==> src/rtl/wb_ram_bank_interface.sv <==
// Wishbone slave bridging single transfers onto NUM_BANKS synchronous RAM banks.
// Define WB_RAM_ERR_EN to answer unmapped addresses with wb_err_o instead of a dummy ack.
module wb_ram_bank_interface #(
    parameter int WB_ADDR_WIDTH  = 32,
    parameter int RAM_ADDR_WIDTH = 11,
    parameter int DATA_WIDTH     = 32,
    parameter int NUM_BANKS      = 2,
    parameter int BANK_SEL_LSB   = 13,
    parameter int BANK_SEL_WIDTH = 4,
    parameter int RD_LATENCY     = 1
) (
    input  logic                            wb_clk_i,
    input  logic                            rst_i,
    input  logic                            wb_cyc_i,
    input  logic                            wb_stb_i,
    input  logic                            wb_we_i,
    input  logic [WB_ADDR_WIDTH-1:0]        wb_addr_i,
    input  logic [DATA_WIDTH/8-1:0]         wb_sel_i,
    input  logic [DATA_WIDTH-1:0]           wb_wdata_i,
    output logic [DATA_WIDTH-1:0]           wb_rdata_o,
    output logic                            wb_ack_o,
    output logic                            wb_err_o,
    output logic [NUM_BANKS-1:0]            ram_cs_o,
    output logic                            ram_we_o,
    output logic [DATA_WIDTH/8-1:0]         ram_be_o,
    output logic [RAM_ADDR_WIDTH-1:0]       ram_addr_o,
    output logic [DATA_WIDTH-1:0]           ram_wdata_o,
    input  logic [NUM_BANKS*DATA_WIDTH-1:0] ram_rdata_i
);

    localparam int BANK_W = (NUM_BANKS > 1) ? $clog2(NUM_BANKS) : 1;
    localparam int CNT_W  = $clog2(RD_LATENCY + 1);
    localparam logic [CNT_W-1:0]          LAT_LOAD      = CNT_W'(RD_LATENCY);
    localparam logic [BANK_SEL_WIDTH:0]   NUM_BANKS_EXT = (BANK_SEL_WIDTH + 1)'(NUM_BANKS);

    typedef enum logic [1:0] {
        IDLE,
        ACCESS,
        WAIT,
        RESP
    } state_t;

    state_t                  state_reg;
    logic [CNT_W-1:0]        lat_cnt_reg;
    logic [BANK_W-1:0]       bank_reg;

    logic [BANK_SEL_WIDTH-1:0] bank_field;
    logic [BANK_W-1:0]         bank_idx;
    logic                      bank_mapped;
    logic [DATA_WIDTH-1:0]     bank_rdata [NUM_BANKS];
    logic                      unused_addr_bits;

    assign bank_field  = wb_addr_i[BANK_SEL_LSB +: BANK_SEL_WIDTH];
    assign bank_idx    = BANK_W'(bank_field);
    assign bank_mapped = ({1'b0, bank_field} < NUM_BANKS_EXT);

    // Only the word-address and bank-select fields matter; the rest is ignored.
    assign unused_addr_bits = ^wb_addr_i;

    generate
        for (genvar gi = 0; gi < NUM_BANKS; gi++) begin : g_bank_slice
            assign bank_rdata[gi] = ram_rdata_i[gi*DATA_WIDTH +: DATA_WIDTH];
        end
    endgenerate

`ifdef WB_RAM_ERR_EN
    logic err_reg;
    assign wb_err_o = err_reg;
`else
    assign wb_err_o = 1'b0;
`endif

    always_ff @(posedge wb_clk_i or posedge rst_i) begin
        if (rst_i) begin
            state_reg   <= IDLE;
            lat_cnt_reg <= '0;
            bank_reg    <= '0;
            wb_rdata_o  <= '0;
            wb_ack_o    <= 1'b0;
`ifdef WB_RAM_ERR_EN
            err_reg     <= 1'b0;
`endif
            ram_cs_o    <= '0;
            ram_we_o    <= 1'b0;
            ram_be_o    <= '0;
            ram_addr_o  <= '0;
            ram_wdata_o <= '0;
        end else begin
            // Strobes and responses are single-cycle pulses unless re-asserted below.
            ram_cs_o <= '0;
            ram_we_o <= 1'b0;
            ram_be_o <= '0;
            wb_ack_o <= 1'b0;
`ifdef WB_RAM_ERR_EN
            err_reg  <= 1'b0;
`endif
            unique case (state_reg)
                IDLE: begin
                    if (wb_cyc_i && wb_stb_i) begin
                        if (bank_mapped) begin
                            state_reg   <= ACCESS;
                            bank_reg    <= bank_idx;
                            ram_cs_o    <= NUM_BANKS'(1) << bank_idx;
                            ram_we_o    <= wb_we_i;
                            ram_be_o    <= wb_sel_i;
                            ram_addr_o  <= wb_addr_i[RAM_ADDR_WIDTH+1:2];
                            ram_wdata_o <= wb_wdata_i;
                        end else begin
                            state_reg <= RESP;
`ifdef WB_RAM_ERR_EN
                            err_reg   <= 1'b1;
`else
                            wb_ack_o  <= 1'b1;
                            if (!wb_we_i) begin
                                wb_rdata_o <= '0;
                            end
`endif
                        end
                    end
                end

                ACCESS: begin
                    // ram_we_o still reflects the access issued this cycle.
                    if (!wb_cyc_i) begin
                        state_reg <= IDLE;
                    end else if (ram_we_o) begin
                        state_reg <= RESP;
                        wb_ack_o  <= 1'b1;
                    end else begin
                        state_reg   <= WAIT;
                        lat_cnt_reg <= LAT_LOAD;
                    end
                end

                WAIT: begin
                    if (!wb_cyc_i) begin
                        state_reg   <= IDLE;
                        lat_cnt_reg <= '0;
                    end else if (lat_cnt_reg == CNT_W'(1)) begin
                        state_reg   <= RESP;
                        lat_cnt_reg <= '0;
                        wb_rdata_o  <= bank_rdata[bank_reg];
                        wb_ack_o    <= 1'b1;
                    end else begin
                        lat_cnt_reg <= lat_cnt_reg - CNT_W'(1);
                    end
                end

                RESP: begin
                    state_reg <= IDLE;
                end

                default: begin
                    state_reg <= IDLE;
                end
            endcase
        end
    end

endmodule

==> config.mk <==
export PLATFORM = asap7
export DESIGN_NAME = wb_ram_bank_interface
export DESIGN_NICKNAME = d
export VERILOG_FILES = /design/src/rtl/wb_ram_bank_interface.sv
export SDC_FILE = /design/constraint.sdc
export NUM_CORES = 1
export LEC_CHECK = 0
export BUFFER_PORTS_ARGS = -buffer_cell BUFx3_ASAP7_75t_R
export CAP_MARGIN = 5
export CORE_MARGIN = 2
export CORE_UTILIZATION = 49
export CORNER = TC
export DETAILED_ROUTE_END_ITERATION = 8
export HOLD_SLACK_MARGIN = 3.0
export PLACE_DENSITY = 0.94
export SYNTH_ARGS = -nofsm -noshare
export SYNTH_HDL_FRONTEND = slang
export SYNTH_SLANG_ARGS = --single-unit
==> constraint.sdc <==
# times in ps, capacitances in fF
create_clock -name wb_clk_i -period 340 [get_ports wb_clk_i]
set_input_delay 68 -clock wb_clk_i [delete_from_list [all_inputs] [get_ports wb_clk_i]]
set_output_delay 68 -clock wb_clk_i [all_outputs]
set_load 2 [all_outputs]
# Word-level counts from Yosys, hierarchy flattened
# Cells that the tools add are included.
# Widths: inputs -> output; s select.
totals:
  register_bits: 87
  inputBits: 137
  word_cells: 71
op_classes:
  addsub: 1
  order_cmp: 2
  eq_ne: 11
  n_shift: 1
  n_mux: 37
  n_bitwise: 1
  reduce_logical: 8
ops:
  columns: ["cell", "count"]
  rows:
  - ["$mux 32", 8]
  - ["$pmux 32 s2", 1]
  - ["$mux 2", 8]
  - ["$mux 1", 14]
  - ["$ne 2x2->1 const B", 7]
  - ["$mux 4", 3]
  - ["$pmux 2 s4", 1]
  - ["$reduce_and 3->1", 2]
  - ["$reduce_and 6->1", 1]
  - ["$eq 2x2->1 const B", 2]
  - ["$lt 4x2->1 const B", 1]
  - ["$reduce_bool 2->1", 2]
  - ["$ne 3x3->1 const B", 1]
  - ["$pmux 1 s3", 1]
  - ["$eq 2x1->1 const B", 1]
  - ["$ge 2x2->1 const B", 1]
  - ["$logic_not 2->1", 1]
  - ["$not 1->2", 1]
  - ["$pmux 1 s2", 1]
  - ["$reduce_and 2->1", 1]
  - ["$shl 1x1->2 const A", 1]
  - ["$logic_and 1x1->1", 1]
  - ["$sub 1x1->1 const B", 1]

# Depth between registers and ports, before layout
# Gate-level depths: netlist of the first run.
logic_depth:
  word_depth: 7
  depth_mapped: 6
  mapped_depth_nobuf: 4

# Worst setup path after synthesis of the first run
# Ideal clock, no wire load.
synth_timing:
  kind: "reg-to-reg"
  from: "register state_reg[1]"
  to: "register wb_rdata_o[17]"
  setup_ps: 18.8
  arrival_ps: 222.3
  path_slack_ps: 98.9
  stages_incl_launch_ff: 7
  n_path_buf: 2
  path_cell_list: "DFFASRHQNx1 -> BUFx6f -> OR2x2 -> AOI221x1 -> BUFx3 -> AND4x1 -> AO21x2"
synth_between:
  elab_chain_len: 3
  word_cells_on_any_way: 10
  classes_between: "6 x eq/ne; 1 x mux; 3 x reduce/logical"
synth_lines:
  columns: ["item", "line", "rtl"]
  rows:
  - ["from (decl)", "43", "state_t state_reg;"]
  - ["from (signal assigned)", "75", "state_reg <= IDLE;"]
  - ["from (signal assigned)", "101", "state_reg <= ACCESS;"]
  - ["from (signal assigned)", "109", "state_reg <= RESP;"]
  - ["$eq 2x2->1 or $logic_not 2->1 (tied branches)", "97", "unique case (state_reg)"]
  - ["$ne 2x2->1 (no source line) or $reduce_bool 2->1 (tied branches)", null, null]
  - ["$reduce_and 6->1 (no source line)", null, null]
  - ["to (signal assigned)", "142", "wb_rdata_o <= bank_rdata[bank_reg];"]
  - ["to (decl)", "20", "output logic [DATA_WIDTH-1:0] wb_rdata_o,"]
# Several ways; a longest one is shown, not always the timed one.
# A chain may end at the register's enable or synchronous reset.

# Worst setup path in the final report of the first run
layout_timing:
  from: "register state_reg[1]"
  to: "register wb_rdata_o[9]"
# Same word-level chain as after synthesis.

==> impl_metrics.yaml, run 1 <==
drt:
  firstDrtPassIters: 4
  viasPerCell: 6.46
  route.m4.wl_um: 319
  drc_errors: 0
  vias: 5293
  top_layer: "M5"
  routed_wl_um: 1740
  wl_m3_um: 775
  wl_per_cell_um: 2.12
  wl_m2_um: 516
  ant_nets: 0
  drtIter0Drc: 191
synth:
  ys_warn_count: 1
  synth_cells: 458
  synth.area.top_cells: "DFFASRHQNx1 (52%), AO21x1 (11%), OA21x2 (7.3%)"
  synth.cell_area_sq_um: 63.3
  synth_commonest_cells: "INVx1 (88), DFFASRHQNx1 (87), AO21x1 (82)"
  ys_seq_area_frac: 0.521
  synth.most_common_cell: "INVx1"
  synthFlopType: "DFFASRHQNx1"
  synth_top_area_frac: 0.521
  synth_cell_types: 24
  synth_top_area_cell: "DFFASRHQNx1"
  async_flop_share: 1.00
  ys_ff_latch: 87
  syn_avg_cell_area_sq_um: 0.138
layout:
  stdcell_count: 819
  num_antenna_cells: 0
  largestRegisters: "ram_wdata_o x32, wb_rdata_o x32, ram_addr_o x11"
  final_area_sq_um: 87.0
  nNetsFinal: 869
  syn2layout_area_growth_pct: 37.5
  drive_gt1_frac: 0.464
die:
  start_util: 0.507
  die_y_um: 15.4
  floorplan.die_area_sq_um: 236
  num_rows: 41
  die_w_um: 15.4
  core_sq_um: 125
  pin_count: 221
grt:
  grt_pass1_vias: 5060
  grt_first_pass_wirelength_um: 2650
  grt.overflow.total: 0
  grt_max_degree: 51
  track_usage: 0.0882
place:
  portBuffers: 202
  postPlaceCellArea_sq_um: 85.2
  dp.final_hpwl_um: 1390
  place_congestion: 0.552
  dp.cells: 803
cts:
  cts_setup_buffers: 0
  cts_buffers: 9
  cts.clk_slew.worst_paths_ps: 27
  clock_path_buffers: 2
  cts.sinks: 87
  root_buffer: "BUFx4"
  cts_tree: "done"
  ctsHoldBuffers: 0
  htree_num_levels: 3
  cts_resized: 0
  clk-insertion-delay-late_ps: 65
critical_path:
  cp_num_buf_inv: 0
  critPathTopFamily: "compound AO/OA/AOI/OAI gates"
  crit_chain: "OR2x2 > AOI221x1 > OAI21x1 > AO21x2"
  arrival_ps: 357
  end_kind: "flip-flop"
  cp.required_ps: 398
  slowest_stage: "DFFASRHQNx1"
  crit_type: "flip-flop to flip-flop"
  cp_max_fo: 32
  crit_path_max_incr_delay_ps: 91
  setup.worst_path.start_class: "flip-flop"
pwr:
  power_leakage_nw: 66.5
  total_power_mw: 1.09
  ir_worst_vdd_v: 0.00688
  power.density_mw_per_mm2: 12500
sta:
  finalCriticalPeriod_ps: 299
  skew_ps: 4.31
  worst_pin_slew_ps: 216
  rsz0062_at_grt: "false"
  post-route-period-util: 0.880
  timing.fmax_ghz: 3.34
  slew_headroom: 0.326
  fin_setup_tns_ps: 0
  final_hold_viol_count: 0
  setup_violations: 0
  finalMaxSlewViolations: 0
flow_run:
  maxCapViolCount: 0
worst_hold_path:
  hold_path_class: "input pin to flip-flop"
outcome:
  status: "completed"
report_power, final:
part / total, mW / switching, mW / internal (mW)
sequential: 0.389 / 0.0283 / 0.361
combinational: 0.511 / 0.234 / 0.277
clock: 0.188 / 0.109 / 0.0780
worst paths after layout:
check	from	end	slack (ps)	cells after the start
setup / recovery	state_reg[1]$_DFFE_PP0P_	wb_rdata_o[9]$_DFFE_PP0P_	41	4
hold / removal	wb_sel_i[3]	ram_be_o[3]$_DFF_PP0_	12	2
setup reg to reg	state_reg[1]$_DFFE_PP0P_	wb_rdata_o[9]$_DFFE_PP0P_	41	4
hold reg to reg	wb_rdata_o[19]$_DFFE_PP0P_	wb_rdata_o[19]$_DFFE_PP0P_	71	2
max in group asynchronous	rst_i	wb_rdata_o[1]$_DFFE_PP0P_	225	3
min in group asynchronous	rst_i	ram_addr_o[6]$_DFFE_PP0P_	15	2
cell type report:
| class | count | area (sq um) |
|---|---|---|
| clock inverters | 5 | 0.481 |
| flip-flops and latches | 87 | 33.0 |
| clock buffers | 11 | 1.30 |
| multi-input cells | 246 | 23.5 |
| repair buffers | 212 | 18.7 |
| fillers | 608 | 37.9 |
| tie cells | 88 | 3.85 |
| inverters | 88 | 3.86 |
| well taps | 82 | 2.39 |
metrics by stage:
stage	hold WS, ps	worst slack (ps)	util
after floorplan	68.1	43.4	-
after global placement	70.2	40.4	0.682
after detailed placement	71.1	36.6	0.682
after CTS	10.8	42.1	0.697
after global routing	7.49	29.2	0.697
final	12.4	40.9	0.697
cell families after synthesis:
group	share of synthesized area
AO/OA/AOI/OAI	0.245
other	0.00138
AND/OR/NAND/NOR	0.126
buffers and inverters	0.106
flip-flops	0.521
placed cells by master (no fill, tap or decap):
cell / count
AND2x2: 35
AND3x1: 8
AND4x1: 32
AND4x2: 1
AO21x1: 82
AO21x2: 30
AO22x1: 2
AOI21x1: 1
AOI221x1: 1
BUFx10: 1
BUFx3: 210
BUFx4: 9
BUFx6f: 2
BUFx8: 1
DFFASRHQNx1: 87
INVx1: 87
INVx2: 1
INVx4: 3
INVx5: 1
INVx6: 1
NAND2x1: 2
NAND2x2: 1
NOR2x1: 2
NOR3x1: 1
OA21x2: 45
OAI21x1: 1
OR2x2: 1
OR3x1: 1
TIEHIx1: 87
TIELOx1: 1
metal layers:
layer | global-route usage | vias up
M1 | - | 1954
M2 | 0.165 | 2743
M3 | 0.168 | 478
M4 | 0.0679 | 118
M5 | 0.0375 | 0
M6 | 0 | 0
M7 | 0 | -
Power figures use the tool's default switching activity.
==> inputs of run 2 (changes only) <==
Settings changed: CORE_ASPECT_RATIO from default to 1.4, CORE_MARGIN 2 to default.
==> run 2 against run 1 <==
Effect of this change: critical path depth unchanged; cell area up 0.20%; clock power decreased by 13%; critical endpoint is now wb_rdata_o[23]$_DFFE_PP0P_.
==> impl_metrics.yaml, run 2 (synthesis gave the netlist of run 1 again) <==
grt:
  grt_max_degree: 88
  m2_usage: 0.238
  track_usage: 0.108
  grt_util_m4: 0.0524
  grt.overflow.total: 0
  grt_first_pass_wirelength_um: 2540
  use_m3: 0.207
  grt_pass1_vias: 5132
  top_usage_layer: "M2"
drt:
  viasPerCell: 6.29
  drc_errors: 0
  ant_nets: 0
  firstDrtPassIters: 4
  drtIter0Drc: 193
  vias: 5239
  routed_wl_um: 1580
  wl_per_cell_um: 1.90
critical_path:
  end_kind: "flip-flop"
  arrival_ps: 356
  r2r_setup_slack_ps: 42
  cp_max_fo: 32
  setup.worst_path.start_class: "flip-flop"
  crit_type: "flip-flop to flip-flop"
  cp.required_ps: 397
  crit_path_max_incr_delay_ps: 91
  slowest_stage: "DFFASRHQNx1"
  cp_num_buf_inv: 0
  critPathTopFamily: "compound AO/OA/AOI/OAI gates"
  crit_chain: "OR2x2 > AOI221x1 > OAI21x1 > AO21x2"
layout:
  drive_gt1_frac: 0.463
  syn2layout_area_growth_pct: 37.7
  fillers: 629
  largestRegisters: "ram_wdata_o x32, wb_rdata_o x32, ram_addr_o x11"
  num_antenna_cells: 0
  multi_input_area_sq_um: 23.5
  nNetsFinal: 869
  regArea_sq_um: 33.0
  final_common_cell: "BUFx3"
  final_cell_mix: "BUFx3 (209), INVx1 (87), DFFASRHQNx1 (87), TIEHIx1 (87), AO21x1 (82)"
pwr:
  power.density_mw_per_mm2: 12200
  pwr-share-clk: 0.155
  total_power_mw: 1.06
  sw_frac_of_total: 0.335
  internal_power_mw: 0.705
  p_seq_frac: 0.366
  ir_worst_vdd_v: 0.00304
  p_switching_mw: 0.356
  p_comb_frac: 0.479
  power_leakage_nw: 66.3
cts:
  cts_resized: 0
  cts.sinks: 87
  ctsHoldBuffers: 0
  htree_num_levels: 3
  root_buffer: "BUFx4"
  clock_path_buffers: 2
  cts_buffers: 9
  cts_tree: "done"
  cts_setup_buffers: 0
  cts.clk_slew.worst_paths_ps: 26
  clk-insertion-delay-late_ps: 63
sta:
  skew_ps: 3.96
  worst_pin_slew_ps: 219
  fin_setup_tns_ps: 0
  final_hold_viol_count: 0
  slew_headroom: 0.314
  timing.fmax_ghz: 3.35
  setup_violations: 0
  rsz0062_at_grt: "false"
  post-route-period-util: 0.878
  finalMaxSlewViolations: 0
  finalCriticalPeriod_ps: 298
outcome:
  status: "completed"
die:
  die_w_um: 11.6
  floorplan.die_area_sq_um: 179
  pin_count: 221
  core_sq_um: 126
  die_y_um: 15.4
  start_util: 0.501
  num_rows: 49
place:
  portBuffers: 202
  place_congestion: 0.556
  dp.final_hpwl_um: 1210
flow_run:
  maxCapViolCount: 0
worst_hold_path:
  hold_path_class: "input pin to flip-flop"
## run 2: changes by cell type in the layout (fill, tap and decap cells not counted)
| cell | previous run | this run |
|---|---|---|
| BUFx3 | 210 | 209 |
| INVx6 | 1 | 0 |
| INVx3 | 0 | 2 |
| BUFx6f | 2 | 3 |
| BUFx2 | 0 | 1 |
| INVx4 | 3 | 1 |
| INVx5 | 1 | 0 |
| BUFx8 | 1 | 0 |
## run 2: worst paths after layout
check	startpoint	endpoint	depth (start not counted)
max	state_reg[1]$_DFFE_PP0P_	wb_rdata_o[23]$_DFFE_PP0P_	4
min	wb_sel_i[0]	ram_be_o[0]$_DFF_PP0_	2
max reg2reg	state_reg[1]$_DFFE_PP0P_	wb_rdata_o[23]$_DFFE_PP0P_	4
min reg2reg	wb_rdata_o[25]$_DFFE_PP0P_	wb_rdata_o[25]$_DFFE_PP0P_	2
max in group asynchronous	rst_i	ram_wdata_o[4]$_DFFE_PP0P_	3
min in group asynchronous	rst_i	ram_wdata_o[16]$_DFFE_PP0P_	3
## run 2: stage by stage
| step | setup slack [ps] | area [sq um] | hold slack [ps] | utilization | instances |
|---|---|---|---|---|---|
| detailed placement | 36.4 | 85.8 | 72.7 | 0.678 | 819 |
| finish | 41.5 | 87.2 | 14.0 | 0.690 | 833 |
| global placement | 40.1 | 85.8 | 70.4 | 0.678 | 819 |
| global route | 30.3 | 87.2 | 9.37 | 0.690 | 833 |
| CTS | 44.1 | 87.2 | 12.5 | 0.690 | 833 |
| floorplan | 43.4 | 67.1 | 68.1 | - | 544 |
## run 2: per-layer routing
layer	vias to the layer above	routed length, um	share of wire
M1	1952	-	-
M2	2730	508	0.32
M3	475	742	0.47
M4	82	260	0.16
M5	0	68	0.043
M6	0	0	0
M7	-	0	0
## run 2: power by group through the flow
stage	combinational, mW	clock [mW]	sequential, mW
after floorplan	0.332	0	0.393
after global placement	0.499	0	0.395
after detailed placement	0.507	0	0.397
after CTS	0.510	0.166	0.389
after global routing	0.530	0.174	0.393
final	0.508	0.164	0.389
## run 2: layout make-up
type | count | area share
well taps | 98 | 0.0328
repair buffers | 212 | 0.215
clock inverters | 3 | 0.00268
tie cells | 88 | 0.0441
clock buffers | 11 | 0.0137
multi-input cells | 246 | 0.270
inverters | 88 | 0.0443
flip-flops and latches | 87 | 0.378
## run 2: worst reg2reg max path, stage delays in order (launching register included)
cell,delay [ps]
DFFASRHQNx1,91
OR2x2,39
AOI221x1,23
OAI21x1,82
AO21x2,59
==> inputs of run 3 (changes only) <==
Settings changed: CORE_ASPECT_RATIO 1.4 to 0.5, RECOVER_POWER from default to 100.
==> run 3 against run 2 <==
Effect of this change: the flow now finishes with violations (max-slew violations); critical path depth is the same; die area grew 1.2%; routed wire length decreased by 3.7%; critical path type unchanged; largest power group unchanged.
==> impl_metrics.yaml, run 3 (synthesis gave the netlist of run 1 again) <==
sta:
  finalCriticalPeriod_ps: 301
  slew_headroom: -0.133
  rsz0062_at_grt: "false"
  final_hold_viol_count: 0
  post-route-period-util: 0.885
  finalMaxSlewViolations: 43
  setup_violations: 0
  worst_pin_slew_ps: 362
  timing.fmax_ghz: 3.32
  fin_setup_tns_ps: 0
  skew_ps: 3.99
grt:
  grt_first_pass_wirelength_um: 2430
  grt_max_degree: 51
  grt_pass1_vias: 5255
  track_usage: 0.104
  grt.overflow.total: 0
cts:
  cts.sinks: 87
  htree_num_levels: 3
  cts_buffers: 9
  cts.clk_slew.worst_paths_ps: 28
  root_buffer: "BUFx4"
  ctsHoldBuffers: 0
  clock_path_buffers: 2
  cts_resized: 0
  clk-insertion-delay-late_ps: 64
  cts_tree: "done"
  cts_setup_buffers: 0
layout:
  syn2layout_area_growth_pct: 34.0
  final_cell_mix: "BUFx3 (125), INVx1 (88), BUFx2 (88)"
  final_common_cell: "BUFx3"
  largestRegisters: "ram_wdata_o x32, wb_rdata_o x32, ram_addr_o x11"
  nNetsFinal: 869
  stdcell_count: 795
  num_antenna_cells: 0
  drive_gt1_frac: 0.461
  multi_input_area_sq_um: 23.5
  regArea_sq_um: 33.0
  fillers: 678
drt:
  wl_m3_um: 744
  viasPerCell: 6.52
  route.m4.wl_um: 165
  wl_per_cell_um: 1.91
  routed_wl_um: 1520
  ant_nets: 0
  drc_errors: 0
  vias: 5184
  drtIter0Drc: 150
  wl_m2_um: 458
  firstDrtPassIters: 3
critical_path:
  cp_max_fo: 50
  r2r_setup_slack_ps: 39
  worstRegToRegCells: 4
  setup.worst_path.start_class: "flip-flop"
  cp.required_ps: 388
  crit_path_max_incr_delay_ps: 91
  end_kind: "flip-flop"
  timing.rr.end: "ram_addr_o[3]$_DFFE_PP0P_"
  arrival_ps: 348
  crit_chain: "AND4x1 > BUFx3 > AO21x1 > OA21x2"
  r2r_start: "state_reg[1]$_DFFE_PP0P_"
  crit_type: "flip-flop to flip-flop"
  slowest_stage: "DFFASRHQNx1"
worst_hold_path:
  whs_path_depth: 2
  min_to: "ram_be_o[0]$_DFF_PP0_"
  hold_start: "wb_sel_i[0]"
  hold_path_class: "input pin to flip-flop"
die:
  pin_count: 221
  die_y_um: 10.0
  floorplan.die_area_sq_um: 181
  core_sq_um: 126
  num_rows: 29
  die_w_um: 18.1
  start_util: 0.504
outcome:
  status: "finished with violations"
  violations: "max-slew violations"
flow_run:
  maxCapViolCount: 0
pwr:
  power.density_mw_per_mm2: 12300
  total_power_mw: 1.05
  ir_worst_vdd_v: 0.00396
  power_leakage_nw: 62.2
place:
  place_congestion: 0.566
  dp.final_hpwl_um: 1150
  dp.cells: 779
  portBuffers: 202
-- run 3: final cells by class --
type | instances | area share
Clock inverter | 4 | 0.00378
Multi-Input combinational cell | 246 | 0.277
Tap cell | 58 | 0.0199
Timing Repair Buffer | 212 | 0.204
Clock buffer | 12 | 0.0165
Inverter | 88 | 0.0454
Tie cell | 88 | 0.0454
Sequential cell | 87 | 0.389
-- run 3: worst max path at each step --
stage,slack (ps),startpoint,endpoint
finish,39,state_reg[1]$_DFFE_PP0P_,ram_addr_o[3]$_DFFE_PP0P_
CTS,44,state_reg[1]$_DFFE_PP0P_,wb_rdata_o[10]$_DFFE_PP0P_
detailed placement,39,wb_addr_i[14],wb_rdata_o[17]$_DFFE_PP0P_
global placement,43,wb_addr_i[14],wb_rdata_o[8]$_DFFE_PP0P_
floorplan,43,rst_i,bank_reg$_DFFE_PP0P_
global route,30,state_reg[1]$_DFFE_PP0P_,wb_rdata_o[10]$_DFFE_PP0P_
-- run 3: report_power, final --
group	switching [mW]	internal, mW	total, mW
clock network	0.104	0.0804	0.185
registers	0.0265	0.361	0.388
logic	0.226	0.248	0.474
total	0.357	0.690	1.05
-- run 3: layer usage --
metal / track usage / part of all wire / vias to the layer above
M1: - / - / 1954
M2: 0.194 / 0.30 / 2675
M3: 0.222 / 0.49 / 391
M4: 0.0414 / 0.11 / 164
M5: 0.0501 / 0.10 / 0
M6: 0 / 0 / 0
M7: 0 / 0 / -
-- run 3: metrics by stage --
step | cell area (sq um) | hold WS (ps) | util | worst slack [ps]
global route | 84.9 | 8.75 | 0.676 | 30.2
CTS | 86.2 | 12.0 | 0.687 | 44.0
finish | 84.9 | 11.5 | 0.676 | 39.2
floorplan | 67.1 | 68.1 | - | 43.4
global placement | 84.5 | 70.8 | 0.673 | 43.1
detailed placement | 84.5 | 72.2 | 0.673 | 39.4
-- run 3: critical path: cells and delay by family, from the launching register on --
| kind | cells | cell delay [ps] |
|---|---|---|
| AND/OR/NAND/NOR | 1 | 55 |
| AO/OA/AOI/OAI | 2 | 57 |
| buffers and inverters | 1 | 68 |
| flip-flops | 1 | 91 |
